### config.mk
export PLATFORM = ihp-sg13g2
export DESIGN_NAME = hv_flt_filter
export DESIGN_NICKNAME = d
export VERILOG_FILES = /design/src/rtl/hv_flt_pkg.sv /design/src/rtl/hv_flt_chan.sv /design/src/rtl/hv_flt_filter.sv
export SDC_FILE = /design/constraint.sdc
export NUM_CORES = 1
export LEC_CHECK = 0
export ABC_AREA = 1
export BUFFER_PORTS_ARGS = -buffer_cell sg13g2_buf_2
export CAP_MARGIN = 15
export CORE_MARGIN = 20
export CORE_UTILIZATION = 45
export DETAILED_ROUTE_END_ITERATION = 12
export PLACE_DENSITY = 0.65
export SETUP_SLACK_MARGIN = 0.2
export SLEW_MARGIN = 20
export SYNTH_ARGS = -nofsm -noshare
export SYNTH_HDL_FRONTEND = slang
export SYNTH_SLANG_ARGS = --single-unit
### constraint.sdc
create_clock -name i_clk -period 2.68 [get_ports i_clk]
set_input_delay 0.536 -clock i_clk [delete_from_list [all_inputs] [get_ports i_clk]]
set_output_delay 0.536 -clock i_clk [all_outputs]
set_load 0.005 [all_outputs]
### src/rtl/hv_flt_pkg.sv
// Shared types and defaults for the HV fault conditioning block.
package hv_flt_pkg;

  typedef enum logic [1:0] {IDLE, HOLD, ACT} intb_st_e;

  localparam int unsigned CH_NUM_DEF      = 6;
  localparam int unsigned CNT_W_DEF       = 8;
  localparam int unsigned SYNC_STAGES_DEF = 2;
  localparam int unsigned INTB_MIN_DEF    = 16;

  function automatic int unsigned id_width(input int unsigned ch);
    return (ch > 1) ? $clog2(ch) : 1;
  endfunction

endpackage

### src/rtl/hv_flt_chan.sv
// One fault channel: synchroniser, deglitch counter, detect and status latch.
module hv_flt_chan
  import hv_flt_pkg::*;
#(
  parameter int unsigned CNT_W       = CNT_W_DEF,
  parameter int unsigned SYNC_STAGES = SYNC_STAGES_DEF
) (
  input  logic             clk,
  input  logic             rst,
  input  logic             flt,
  input  logic             mask,
  input  logic             latch,
  input  logic             clr,
  input  logic [CNT_W-1:0] thr,
  output logic             sts,
  output logic             sts_nxt
);

  logic             s;
  logic [CNT_W-1:0] cnt;
  logic             det;

  if (SYNC_STAGES == 0) begin : g_nosync
    assign s = flt;
  end else begin : g_sync
    logic [SYNC_STAGES-1:0] sync_q;

    always_ff @(posedge clk or posedge rst) begin
      if (rst) begin
        sync_q <= '0;
      end else begin
        sync_q[0] <= flt;
        for (int unsigned i = 1; i < SYNC_STAGES; i++) begin
          sync_q[i] <= sync_q[i-1];
        end
      end
    end

    assign s = sync_q[SYNC_STAGES-1];
  end

  always_ff @(posedge clk or posedge rst) begin
    if (rst) begin
      cnt <= '0;
    end else if (mask || !s) begin
      cnt <= '0;
    end else if (cnt < thr) begin
      cnt <= cnt + 1'b1;
    end
  end

  assign det = s & ~mask & (cnt == thr);

  // Latched mode: detect dominates a coincident clear.
  always_comb begin
    sts_nxt = sts;
    if (mask) begin
      sts_nxt = 1'b0;
    end else if (!latch) begin
      sts_nxt = det;
    end else if (det) begin
      sts_nxt = 1'b1;
    end else if (clr) begin
      sts_nxt = 1'b0;
    end
  end

  always_ff @(posedge clk or posedge rst) begin
    if (rst) begin
      sts <= 1'b0;
    end else begin
      sts <= sts_nxt;
    end
  end

endmodule

### src/rtl/hv_flt_filter.sv
// HV fault conditioning: per-channel filtering plus interrupt, first-fault ID
// and PWM-disable aggregation.
module hv_flt_filter
  import hv_flt_pkg::*;
#(
  parameter int unsigned CH_NUM      = CH_NUM_DEF,
  parameter int unsigned CNT_W       = CNT_W_DEF,
  parameter int unsigned SYNC_STAGES = SYNC_STAGES_DEF,
  parameter int unsigned INTB_MIN    = INTB_MIN_DEF,
  localparam int unsigned ID_W       = id_width(CH_NUM)
) (
  input  logic                    i_clk,
  input  logic                    i_rst,
  input  logic [CH_NUM-1:0]       i_flt,
  input  logic [CH_NUM-1:0]       i_flt_mask,
  input  logic [CH_NUM-1:0]       i_flt_latch,
  input  logic [CH_NUM-1:0]       i_flt_clr,
  input  logic [CH_NUM*CNT_W-1:0] i_flt_thr,
  input  logic [CH_NUM-1:0]       i_pwm_dis_en,
  output logic [CH_NUM-1:0]       o_flt_sts,
  output logic                    o_flt_any,
  output logic                    o_intb,
  output logic                    o_first_flt_vld,
  output logic [ID_W-1:0]         o_first_flt_id,
  output logic                    o_pwm_dis
);

  localparam int unsigned TMR_W = $clog2(INTB_MIN + 1);
  localparam logic [TMR_W-1:0] TMR_LOAD = TMR_W'(INTB_MIN - 1);

  logic [CH_NUM-1:0] sts_nxt;
  logic [CH_NUM-1:0] rise;
  logic              any_nxt;
  logic [ID_W-1:0]   rise_id;
  logic              found;
  intb_st_e          state, state_nxt;
  logic [TMR_W-1:0]  timer, timer_nxt;

  for (genvar g = 0; g < CH_NUM; g++) begin : g_chan
    hv_flt_chan #(
      .CNT_W       (CNT_W),
      .SYNC_STAGES (SYNC_STAGES)
    ) u_chan (
      .clk     (i_clk),
      .rst     (i_rst),
      .flt     (i_flt[g]),
      .mask    (i_flt_mask[g]),
      .latch   (i_flt_latch[g]),
      .clr     (i_flt_clr[g]),
      .thr     (i_flt_thr[g*CNT_W +: CNT_W]),
      .sts     (o_flt_sts[g]),
      .sts_nxt (sts_nxt[g])
    );
  end

  assign o_flt_any = |o_flt_sts;
  assign any_nxt   = |sts_nxt;
  assign rise      = sts_nxt & ~o_flt_sts;

  always_comb begin
    rise_id = '0;
    found   = 1'b0;
    for (int unsigned i = 0; i < CH_NUM; i++) begin
      if (rise[i] && !found) begin
        rise_id = ID_W'(i);
        found   = 1'b1;
      end
    end
  end

  always_ff @(posedge i_clk or posedge i_rst) begin
    if (i_rst) begin
      o_first_flt_vld <= 1'b0;
      o_first_flt_id  <= '0;
    end else if (o_first_flt_vld && !o_flt_any) begin
      o_first_flt_vld <= 1'b0;
      o_first_flt_id  <= '0;
    end else if (!o_first_flt_vld && found) begin
      o_first_flt_vld <= 1'b1;
      o_first_flt_id  <= rise_id;
    end
  end

  // FSM looks at next-cycle status so o_intb moves on the same edge as o_flt_sts;
  // HOLD expiry with no fault left skips ACT, giving exactly INTB_MIN low cycles.
  always_comb begin
    state_nxt = state;
    timer_nxt = timer;
    case (state)
      IDLE: begin
        if (any_nxt) begin
          state_nxt = HOLD;
          timer_nxt = TMR_LOAD;
        end
      end
      HOLD: begin
        if (timer == '0) begin
          state_nxt = any_nxt ? ACT : IDLE;
        end else begin
          timer_nxt = timer - 1'b1;
        end
      end
      ACT: begin
        if (!any_nxt) begin
          state_nxt = IDLE;
        end
      end
      default: state_nxt = IDLE;
    endcase
  end

  always_ff @(posedge i_clk or posedge i_rst) begin
    if (i_rst) begin
      state     <= IDLE;
      timer     <= '0;
      o_intb    <= 1'b1;
      o_pwm_dis <= 1'b0;
    end else begin
      state     <= state_nxt;
      timer     <= timer_nxt;
      o_intb    <= (state_nxt == IDLE);
      o_pwm_dis <= |(sts_nxt & i_pwm_dis_en);
    end
  end

endmodule

==> impl_metrics.env, run 1 <==
export IMPL_reg2reg_from="g_chan[5].u_chan.cnt[3]"
export IMPL_overflow=0
export IMPL_holdPathEnd="g_chan[0].u_chan.g_sync.sync_q[1]"
export IMPL_diodes=0
export IMPL_clock_path_buffers=2
export IMPL_violations="max-fanout violations"
export IMPL_netlist_cell_type_count=30
export IMPL_cp_max_fo=4
export IMPL_first_pass_iters=4
export IMPL_critPathLaunchType="flip-flop"
export IMPL_pin_count=93
export IMPL_wirelength_um=16200
export IMPL_gp_congestion=0.533
export IMPL_wire_per_inst_um=20.8
export IMPL_synthCells=663
export IMPL_skew_ps=4.51
export IMPL_final_antenna_net_count=0
export IMPL_htreeDepth=4
export IMPL_drv_fanout=1
export IMPL_dpl_cell_count=762
export IMPL_worst_setup_path_end_kind="output port"
export IMPL_register_area_sq_um=3870
export IMPL_min_path_type="flip-flop to flip-flop"
export IMPL_floorplan_rows=36
export IMPL_postCtsSetupBuffers=0
export IMPL_area_growth_pct=18.8
export IMPL_layout_commonest_cell="nand2_1"
export IMPL_cts_made_buffers=17
export IMPL_synth_fp_nets=743
export IMPL_arrival_ps=950
export IMPL_worstHoldStart="g_chan[0].u_chan.g_sync.sync_q[0]"
export IMPL_dp_final_hpwl_um=13600
export IMPL_design_core_area_sq_um=18900
export IMPL_max_slew_margin_rel_pct=90.1
export IMPL_drc_errors=0
export IMPL_drtIter0Drc=145
export IMPL_num_vias=4342
export IMPL_clkTransAtPathRegs_ps=30
export IMPL_layout_drive_gt1_share_pct=24.0
export IMPL_rr_worst_depth=12
export IMPL_slowest_delay_ps=210
export IMPL_avgSynthCellArea_sq_um=13.1
export IMPL_port_buffers=92
export IMPL_crit_required_ps=2140
export IMPL_n_tap_cell=0
export IMPL_nets=861
export IMPL_maxCapViolations=0
export IMPL_grt_max_degree=17
export IMPL_cts_resized_gates=0
export IMPL_seq_area_frac_synth_pct=44.4
export IMPL_hold_viol_final=0
export IMPL_multi_input_area_sq_um=4030
export IMPL_insertion_delay_ps=290
export IMPL_stdcell_count=780
export IMPL_ys_warnings_count=1
export IMPL_rrSetupSlack_ps=1300
export IMPL_die_y_um=179
export IMPL_die_area_sq_um=32100
export IMPL_worstSetupPathType="flip-flop to output port"
export IMPL_cts_sinks=79
export IMPL_leakage_uw=0.590
export IMPL_vias_per_cell=5.57
export IMPL_grt_usage_pct=7.14
export IMPL_nFillCells=1070
export IMPL_crit_slowest_cell="dfrbpq_1"
export IMPL_antenna_found_initial=0
export IMPL_drv_slew=0
export IMPL_ir_drop_v=0.0113
export IMPL_synth_area_sq_um=8710
export IMPL_grt_pass1_vias=4414
export IMPL_die_width_um=179
export IMPL_cts_tree="built"
export IMPL_ctsHoldBuffers=0
export IMPL_tightest_slew_ps=247
export IMPL_final_setup_tns_ps=0
export IMPL_r2r_end="g_chan[5].u_chan.cnt[7]"
export IMPL_ys_ff_latch=79
export IMPL_p_per_area_nw_per_um2=309
export IMPL_start_util_pct=46.2
export IMPL_finalCritPeriodShare_pct=55.4
export IMPL_mostFrequentLayoutCells="nand2_1, inv_1, buf_2"
export IMPL_rsz0062_at_grt="no"
export IMPL_timing_final_ws_setup_ps=1200
export IMPL_cts_root_buf="buf_8"
export IMPL_grt_pass1_wl_um=26400
export IMPL_path_cells="nor4_1 -> nand3_1 -> buf_2"
export IMPL_place_ws_ps=899
export IMPL_hold_depth=0
export IMPL_final_setup_viol_count=0
export IMPL_period_needed_ps=1480
export IMPL_outcome="finished, violations left"
export IMPL_fmax_ghz=0.674
through the flow:
step           hold WS [ps]  utilization [%]  total power (uW)  area, sq um
2_1_floorplan           184                -              1850         8710
3_3_place_gp            184             50.8              1940         9590
3_5_place_dp            184             50.8              1940         9590
4_1_cts                 192             54.8              3220        10300
5_1_grt                 196             54.8              3290        10300
6_report                192             54.8              3190        10300
cells in the mapped netlist:
cell type / instances / area (sq um)
nand2_1: 125 / 907
inv_1: 104 / 566
dfrbpq_1: 79 / 3870
nor2_1: 61 / 443
o21ai_1: 45 / 408
nand3_1: 36 / 327
a21oi_1: 31 / 281
nor3_1: 28 / 254
nand2_2: 27 / 294
nor2b_1: 18 / 163
nand2b_1: 14 / 127
inv_2: 13 / 94.3
a22oi_1: 11 / 119
nor2_2: 9 / 98.0
inv_4: 8 / 87.1
nor3_2: 8 / 131
buf_1: 6 / 43.5
nand3b_1: 6 / 76.2
nor2b_2: 6 / 76.2
nand4_1: 5 / 54.4
xnor2_1: 5 / 72.6
a21oi_2: 4 / 58.1
and2_1: 4 / 36.3
a21o_1: 3 / 38.1
nor4_1: 2 / 21.8
a221oi_1: 1 / 14.5
buf_2: 1 / 9.07
buf_4: 1 / 14.5
nand2b_2: 1 / 14.5
xor2_1: 1 / 14.5
area by class of cell:
cell class / count / area share [%]
Inverter: 125 / 7.22
Timing Repair Buffer: 107 / 9.15
Clock buffer: 17 / 7.24
Sequential cell: 79 / 37.4
Clock inverter: 1 / 0.0526
Multi-Input combinational cell: 451 / 38.9
how the worst max path moves through the flow:
stage / from / to / slack [ps] / cells after the start
6_report: g_chan[3].u_chan.sts / o_flt_any / 1200 / 3
3_5_place_dp: i_flt_thr[6] / o_first_flt_id[0] / 900 / 14
5_1_grt: g_chan[4].u_chan.sts / o_flt_any / 1050 / 3
4_1_cts: g_chan[4].u_chan.sts / o_flt_any / 1150 / 3
3_3_place_gp: i_flt_mask[0] / o_first_flt_id[0] / 930 / 14
2_1_floorplan: i_rst / g_chan[0].u_chan.cnt[0] / 560 / 1
registers in the layout, summed over array words and instances (netlist names):
signal and flops:
g_chan.u_chan.sts 6, o_first_flt_vld 1, o_pwm_dis 1, o_first_flt_id 3
timer 5, state 2, g_chan.u_chan.cnt 48, g_chan.u_chan.g_sync.sync_q 12
o_intb 1
layer usage:
metal | routed length, um | track usage [%] | up-vias
Metal4 | 377 | 0.142 | 0
Metal5 | 0 | 0 | -
Metal2 | 8750 | 17.9 | 1876
Metal1 | - | - | 2390
Metal3 | 7110 | 11.3 | 76
critical path: cells and delay by family, from the launching register on:
kind | cells | cell delay [ps]
flip-flops | 1 | 210
AND/OR/NAND/NOR | 2 | 330
buffers and inverters | 1 | 120
where the power goes:
part / switching, uW / total (uW) / internal [uW]
clock network: 368 / 1260 / 892
logic: 136 / 233 / 97.3
registers: 27.3 / 1700 / 1670
logic make-up after synthesis:
group,Yosys count,synth area share (%)
flip-flops,79,44.4
AO/OA/AOI/OAI,95,10.6
XOR/XNOR,6,0.999
AND/OR/NAND/NOR,350,34.7
buffers and inverters,133,9.35
Note: power is estimated with default switching activity, not from simulation.
==> run 2, diff against run 1 <==
==> constraint.sdc (replaced) <==
create_clock -name i_clk -period 1.4 [get_ports i_clk]
set_input_delay 0.28 -clock i_clk [delete_from_list [all_inputs] [get_ports i_clk]]
set_output_delay 0.28 -clock i_clk [all_outputs]
set_load 0.005 [all_outputs]
==> run 2 against run 1 <==
  * Non-clock buffer count is 113 higher
  * Cell area is 15% higher
  * Via count is 12% higher
  * Utilization is 8.4 points higher
  * Worst setup slack worse by 1100 ps
  * The run still ends with max-fanout violations unresolved
  * Die area stayed put
  * Count of clock-buffer cells in the layout stayed put
  * Total power is 95% higher
  * Sequential cell count stayed put
  * Largest power group unchanged
==> impl_metrics.env, run 2 (synthesized netlist as in run 1, its figures left out) <==
export IMPL_tightest_slew_ps=252
export IMPL_cts_sinks=79
export IMPL_insertion_delay_ps=290
export IMPL_wire_per_inst_um=21.4
export IMPL_min_path_type="primary input to flip-flop"
export IMPL_ir_drop_v=0.0146
export IMPL_ctsHoldBuffers=0
export IMPL_final_antenna_net_count=0
export IMPL_rsz0062_at_grt="yes"
export IMPL_layout_drive_gt1_share_pct=41.0
export IMPL_n_tap_cell=0
export IMPL_largest_register="g_chan.u_chan.cnt"
export IMPL_crit_required_ps=1580
export IMPL_area_growth_pct=36.9
export IMPL_reg_top3="g_chan.u_chan.cnt: 48 flops, g_chan.u_chan.g_sync.sync_q: 12 flops, g_chan.u_chan.sts: 6 flops"
export IMPL_worst_setup_path_end_kind="flip-flop"
export IMPL_skew_ps=5.67
export IMPL_cp_max_fo=3
export IMPL_nFillCells=1015
export IMPL_die_area_sq_um=32100
export IMPL_drc_errors=0
export IMPL_die_width_um=179
export IMPL_htreeDepth=4
export IMPL_antenna_found_initial=0
export IMPL_leakage_uw=0.510
export IMPL_grt_pass1_vias=4724
export IMPL_pin_count=93
export IMPL_first_pass_iters=4
export IMPL_final_cell_area_sq_um=11900
export IMPL_mostFrequentLayoutCells="buf_2, buf_1, inv_1"
export IMPL_largest_reg_flops=48
export IMPL_diodes=0
export IMPL_wl_metal4_um=591
export IMPL_overflow=0
export IMPL_outcome="finished, violations left"
export IMPL_p_per_area_nw_per_um2=523
export IMPL_drv_fanout=1
export IMPL_layout_commonest_cell="buf_2"
export IMPL_drv_slew=0
export IMPL_post_dp_cell_area_sq_um=9800
export IMPL_port_buffers=92
export IMPL_start_util_pct=46.2
export IMPL_dp_final_hpwl_um=14000
export IMPL_violations="max-fanout violations"
export IMPL_finalCritPeriodShare_pct=91.4
export IMPL_die_y_um=179
export IMPL_num_vias=4884
export IMPL_vias_per_cell=5.47
export IMPL_drtIter0Drc=275
export IMPL_clock_path_buffers=2
export IMPL_wirelength_um=19100
export IMPL_wl_metal3_um=8020
export IMPL_period_needed_ps=1280
export IMPL_fmax_ghz=0.782
export IMPL_arrival_ps=1460
export IMPL_grt_pass1_wl_um=28300
export IMPL_cts_tree="built"
export IMPL_max_slew_margin_rel_pct=90.0
export IMPL_floorplan_rows=36
export IMPL_final_util_pct=63.2
export IMPL_metal2Wirelength_um=10500
export IMPL_critPathLaunchType="flip-flop"
export IMPL_grt_max_degree=17
export IMPL_routed_top_layer="Metal4"
export IMPL_design_core_area_sq_um=18900
export IMPL_cts_root_buf="buf_8"
export IMPL_nets=974
export IMPL_grt_usage_pct=7.65
export IMPL_clkTransAtPathRegs_ps=30
export IMPL_hold_viol_final=0
export IMPL_maxCapViolations=0
export IMPL_cts_made_buffers=17
export IMPL_total_power_uw=6230
export IMPL_worstSetupPathType="flip-flop to flip-flop"
export IMPL_gp_congestion=0.549
export IMPL_final_setup_viol_count=0
==> run 2: timing repair <==
action / in CTS / in global routing
resized for setup: 38 / 142
pin swaps: 24 / 77
cloned: 0 / 0
setup endpoints to repair: 28 / 60
setup buffers: 31 / 60
==> run 2: cell type report <==
| class | instances | area (sq um) | share of cell area [%] |
|---|---|---|---|
| clock buffers | 17 | 749 | 6.28 |
| multi-input cells | 451 | 4490 | 37.6 |
| clock inverters | 1 | 5.44 | 0.0456 |
| flip-flops and latches | 79 | 3940 | 33.0 |
| inverters | 125 | 816 | 6.85 |
| repair buffers | 220 | 1930 | 16.2 |
==> run 2: final timing paths <==
kind	startpoint	to	slack [ps]	cells past startpoint
worst min register to register	g_chan[0].u_chan.g_sync.sync_q[0]	g_chan[0].u_chan.g_sync.sync_q[1]	190	0
min in group asynchronous	i_rst	g_chan[2].u_chan.sts	240	2
worst max register to register	g_chan[2].u_chan.cnt[6]	g_chan[2].u_chan.cnt[3]	120	12
worst min-delay path	i_flt[1]	g_chan[1].u_chan.g_sync.sync_q[0]	70	1
worst max-delay path	g_chan[2].u_chan.cnt[6]	g_chan[2].u_chan.cnt[3]	120	12
max in group asynchronous	i_rst	g_chan[2].u_chan.g_sync.sync_q[1]	760	4
==> run 2: metrics by stage <==
stage	setup slack [ps]	hold slack [ps]	setup TNS [ps]	std cells
5_1_grt	-24.5	46.0	-39.6	893
3_3_place_gp	-10.6	184	-10.6	784
6_report	121	73.7	0	893
3_5_place_dp	-51.4	184	-186	784
4_1_cts	127	55.7	0	833
2_1_floorplan	197	184	0	663
==> run 2: worst max-delay path: stages, from the launching register on <==
cell and delay (ps):
dfrbpq_2 190, xnor2_1 80, nand3_1 140, nor2_2 100
buf_1 90, buf_2 80, nand2_2 40, nand3_1 50
buf_4 110, buf_2 90, nor2_2 40, o21ai_1 100
nor2b_1 50
==> run 2: per-layer routing <==
metal	up-vias	GRT usage [%]
Metal1	2628	-
Metal2	2148	19.3
Metal3	108	12.1
Metal4	0	0.0427
Metal5	-	0
==> run 2: power breakdown <==
group          internal [uW]  switching (uW)
clock                   1710             715
sequential              3210            55.4
combinational            238             305
total                   5160            1080
==> run 3, diff against run 2 <==
--- a/config.mk
+++ b/config.mk
@@ -8,10 +8,12 @@
 export ABC_AREA = 1
 export BUFFER_PORTS_ARGS = -buffer_cell sg13g2_buf_2
 export CAP_MARGIN = 15
+export CELL_PAD_IN_SITES_DETAIL_PLACEMENT = 0
+export CELL_PAD_IN_SITES_GLOBAL_PLACEMENT = 1
 export CORE_MARGIN = 20
-export CORE_UTILIZATION = 45
+export CORE_UTILIZATION = 43
 export DETAILED_ROUTE_END_ITERATION = 12
-export PLACE_DENSITY = 0.65
+export PLACE_DENSITY = 0.79
 export SETUP_SLACK_MARGIN = 0.2
 export SLEW_MARGIN = 20
 export SYNTH_ARGS = -nofsm -noshare
==> constraint.sdc (replaced) <==
create_clock -name i_clk -period 1.4 [get_ports i_clk]
set_input_delay 0.07 -clock i_clk [delete_from_list [all_inputs] [get_ports i_clk]]
set_output_delay 0.07 -clock i_clk [all_outputs]
set_load 0.005 [all_outputs]
==> run 3 against run 2 <==
  * The run still ends with max-fanout violations unresolved
  * Via count fell by 0.45%
  * Sequential power barely moved
  * Count of clock-buffer cells in the layout did not move
  * Wire length rose by 0.57%
  * Total power rose by 0.19%
  * Highest routed layer is now Metal5
==> impl_metrics.env, run 3 (synthesized netlist as in run 1, its figures left out) <==
export IMPL_intPower_uw=5160
export IMPL_path_buf_inv=3
export IMPL_antenna_found_initial=0
export IMPL_start_util_pct=45.1
export IMPL_leakage_uw=0.537
export IMPL_final_cell_area_sq_um=11900
export IMPL_final_setup_viol_count=0
export IMPL_n_tap_cell=0
export IMPL_cts_root_buf="buf_8"
export IMPL_ir_drop_v=0.0101
export IMPL_pwr_share_comb_pct=8.7
export IMPL_skew_ps=4.54
export IMPL_floorplan_rows=36
export IMPL_drv_fanout=1
export IMPL_final_setup_tns_ps=0
export IMPL_vias_per_cell=5.41
export IMPL_num_vias=4862
export IMPL_cp_max_fo=7
export IMPL_drtIter0Drc=232
export IMPL_wirelength_um=19200
export IMPL_first_pass_iters=4
export IMPL_stdcell_count=898
export IMPL_area_growth_pct=36.5
export IMPL_p_clk_share_pct=39.0
export IMPL_pin_count=93
export IMPL_post_dp_cell_area_sq_um=9690
export IMPL_outcome="finished, violations left"
export IMPL_largest_register="g_chan.u_chan.cnt"
export IMPL_crit_required_ps=1580
export IMPL_grt_max_degree=17
export IMPL_tightest_slew_ps=260
export IMPL_cts_tree="built"
export IMPL_grt_pass1_vias=4859
export IMPL_diodes=0
export IMPL_critPathLaunchType="flip-flop"
export IMPL_worst_setup_path_end_kind="flip-flop"
export IMPL_insertion_delay_ps=290
export IMPL_register_area_sq_um=3930
export IMPL_crit_family="simple AND/OR/NAND/NOR gates"
export IMPL_grt_usage_pct=7.51
export IMPL_wire_per_inst_um=21.4
export IMPL_hold_viol_final=0
export IMPL_violations="max-fanout violations"
export IMPL_htreeDepth=4
export IMPL_path_cells="nand2_2 -> inv_2 -> nand3b_1 -> nor2b_2 -> nand2_2 -> a21oi_2 -> nor2_2 -> nand3_1 -> nand2_2 -> buf_1 -> inv_1"
export IMPL_rsz0062_at_grt="yes"
export IMPL_arrival_ps=1460
export IMPL_crit_slowest_cell="dfrbpq_1"
export IMPL_mostFrequentLayoutCells="buf_1, buf_2, inv_1"
export IMPL_reg_top3="g_chan.u_chan.cnt: 48 flops, g_chan.u_chan.g_sync.sync_q: 12 flops, g_chan.u_chan.sts: 6 flops"
export IMPL_final_util_pct=61.5
export IMPL_layout_drive_gt1_share_pct=38.2
export IMPL_fmax_ghz=0.780
export IMPL_maxCapViolations=0
export IMPL_worstSetupPathType="flip-flop to flip-flop"
export IMPL_dpl_cell_count=775
export IMPL_cts_made_buffers=17
export IMPL_drv_slew=0
export IMPL_drc_errors=0
export IMPL_die_width_um=182
export IMPL_die_area_sq_um=33300
export IMPL_layout_commonest_cell="buf_1"
export IMPL_p_per_area_nw_per_um2=525
export IMPL_die_y_um=182
export IMPL_grt_pass1_wl_um=29200
export IMPL_clkTransAtPathRegs_ps=30
export IMPL_multi_input_area_sq_um=4420
export IMPL_max_slew_margin_rel_pct=89.6
export IMPL_finalCritPeriodShare_pct=91.5
export IMPL_clock_path_buffers=2
export IMPL_p_sw_share_pct=17.3
export IMPL_gp_congestion=0.520
export IMPL_path_common_cell="nand2_2"
export IMPL_overflow=0
export IMPL_dp_final_hpwl_um=14000
export IMPL_period_needed_ps=1280
export IMPL_whs_ps=24.3
export IMPL_port_buffers=92
export IMPL_design_core_area_sq_um=19300
export IMPL_slowest_delay_ps=180
export IMPL_largest_reg_flops=48
export IMPL_p_switching_uw=1080
export IMPL_nets=979
export IMPL_final_antenna_net_count=0
export IMPL_nFillCells=1079
export IMPL_pwr_share_seq_pct=52.3
export IMPL_cts_sinks=79
export IMPL_min_path_type="primary input to flip-flop"
==> run 3: final timing paths <==
| path | slack (ps) | start | depth (start not counted) | endpoint |
|---|---|---|---|---|
| max in group asynchronous | 910 | i_rst | 4 | g_chan[1].u_chan.cnt[5] |
| setup / recovery | 120 | g_chan[0].u_chan.g_sync.sync_q[1] | 11 | state[0] |
| setup reg to reg | 120 | g_chan[0].u_chan.g_sync.sync_q[1] | 11 | state[0] |
| min in group asynchronous | 30 | i_rst | 2 | g_chan[0].u_chan.cnt[0] |
| hold / removal | 20 | i_flt_mask[0] | 3 | g_chan[0].u_chan.sts |
| hold reg to reg | 190 | g_chan[3].u_chan.g_sync.sync_q[0] | 0 | g_chan[3].u_chan.g_sync.sync_q[1] |
==> run 3: layer usage <==
metal	track usage, %	vias up	routed length (um)
Metal1	-	2624	-
Metal2	19.2	2140	11100
Metal3	11.7	96	7720
Metal4	0.0269	2	414
Metal5	0	-	6
==> run 3: power groups by stage <==
stage	clock, uW	sequential [uW]	combinational (uW)
after floorplan	0	3260	271
after global placement	0	3280	443
after detailed placement	0	3280	455
after CTS	2480	3260	505
after global routing	2570	3270	608
final	2430	3260	546
==> run 3: worst reg2reg max path: cells and delay by family, from the launching register on <==
family / cells / stage delay [ps]
buf+inv: 3 / 190
simple gates: 7 / 710
flops: 1 / 180
compound gates: 1 / 100
==> run 3: through the flow <==
| stage | setup WS, ps | power (uW) |
|---|---|---|
| after floorplan | 268 | 3540 |
| after global placement | 81.9 | 3720 |
| after detailed placement | 83.7 | 3730 |
| after CTS | 160 | 6240 |
| after global routing | 33.9 | 6450 |
| final | 119 | 6240 |
==> run 3: cell type report <==
class | count | share of cell area [%]
Clock inverter | 1 | 0.0458
Multi-Input combinational cell | 451 | 37.2
Clock buffer | 17 | 6.30
Sequential cell | 79 | 33.1
Timing Repair Buffer | 225 | 16.7
Inverter | 125 | 6.70
==> run 3: what timing repair did <==
action                                  4_1_cts  5_1_grt
pin swaps                                    37       54
endpoints found under the setup margin       40       59
hold endpoints to repair                      7        0
gates resized for setup                      62      101
hold buffers                                 10        0
setup buffers                                43       52
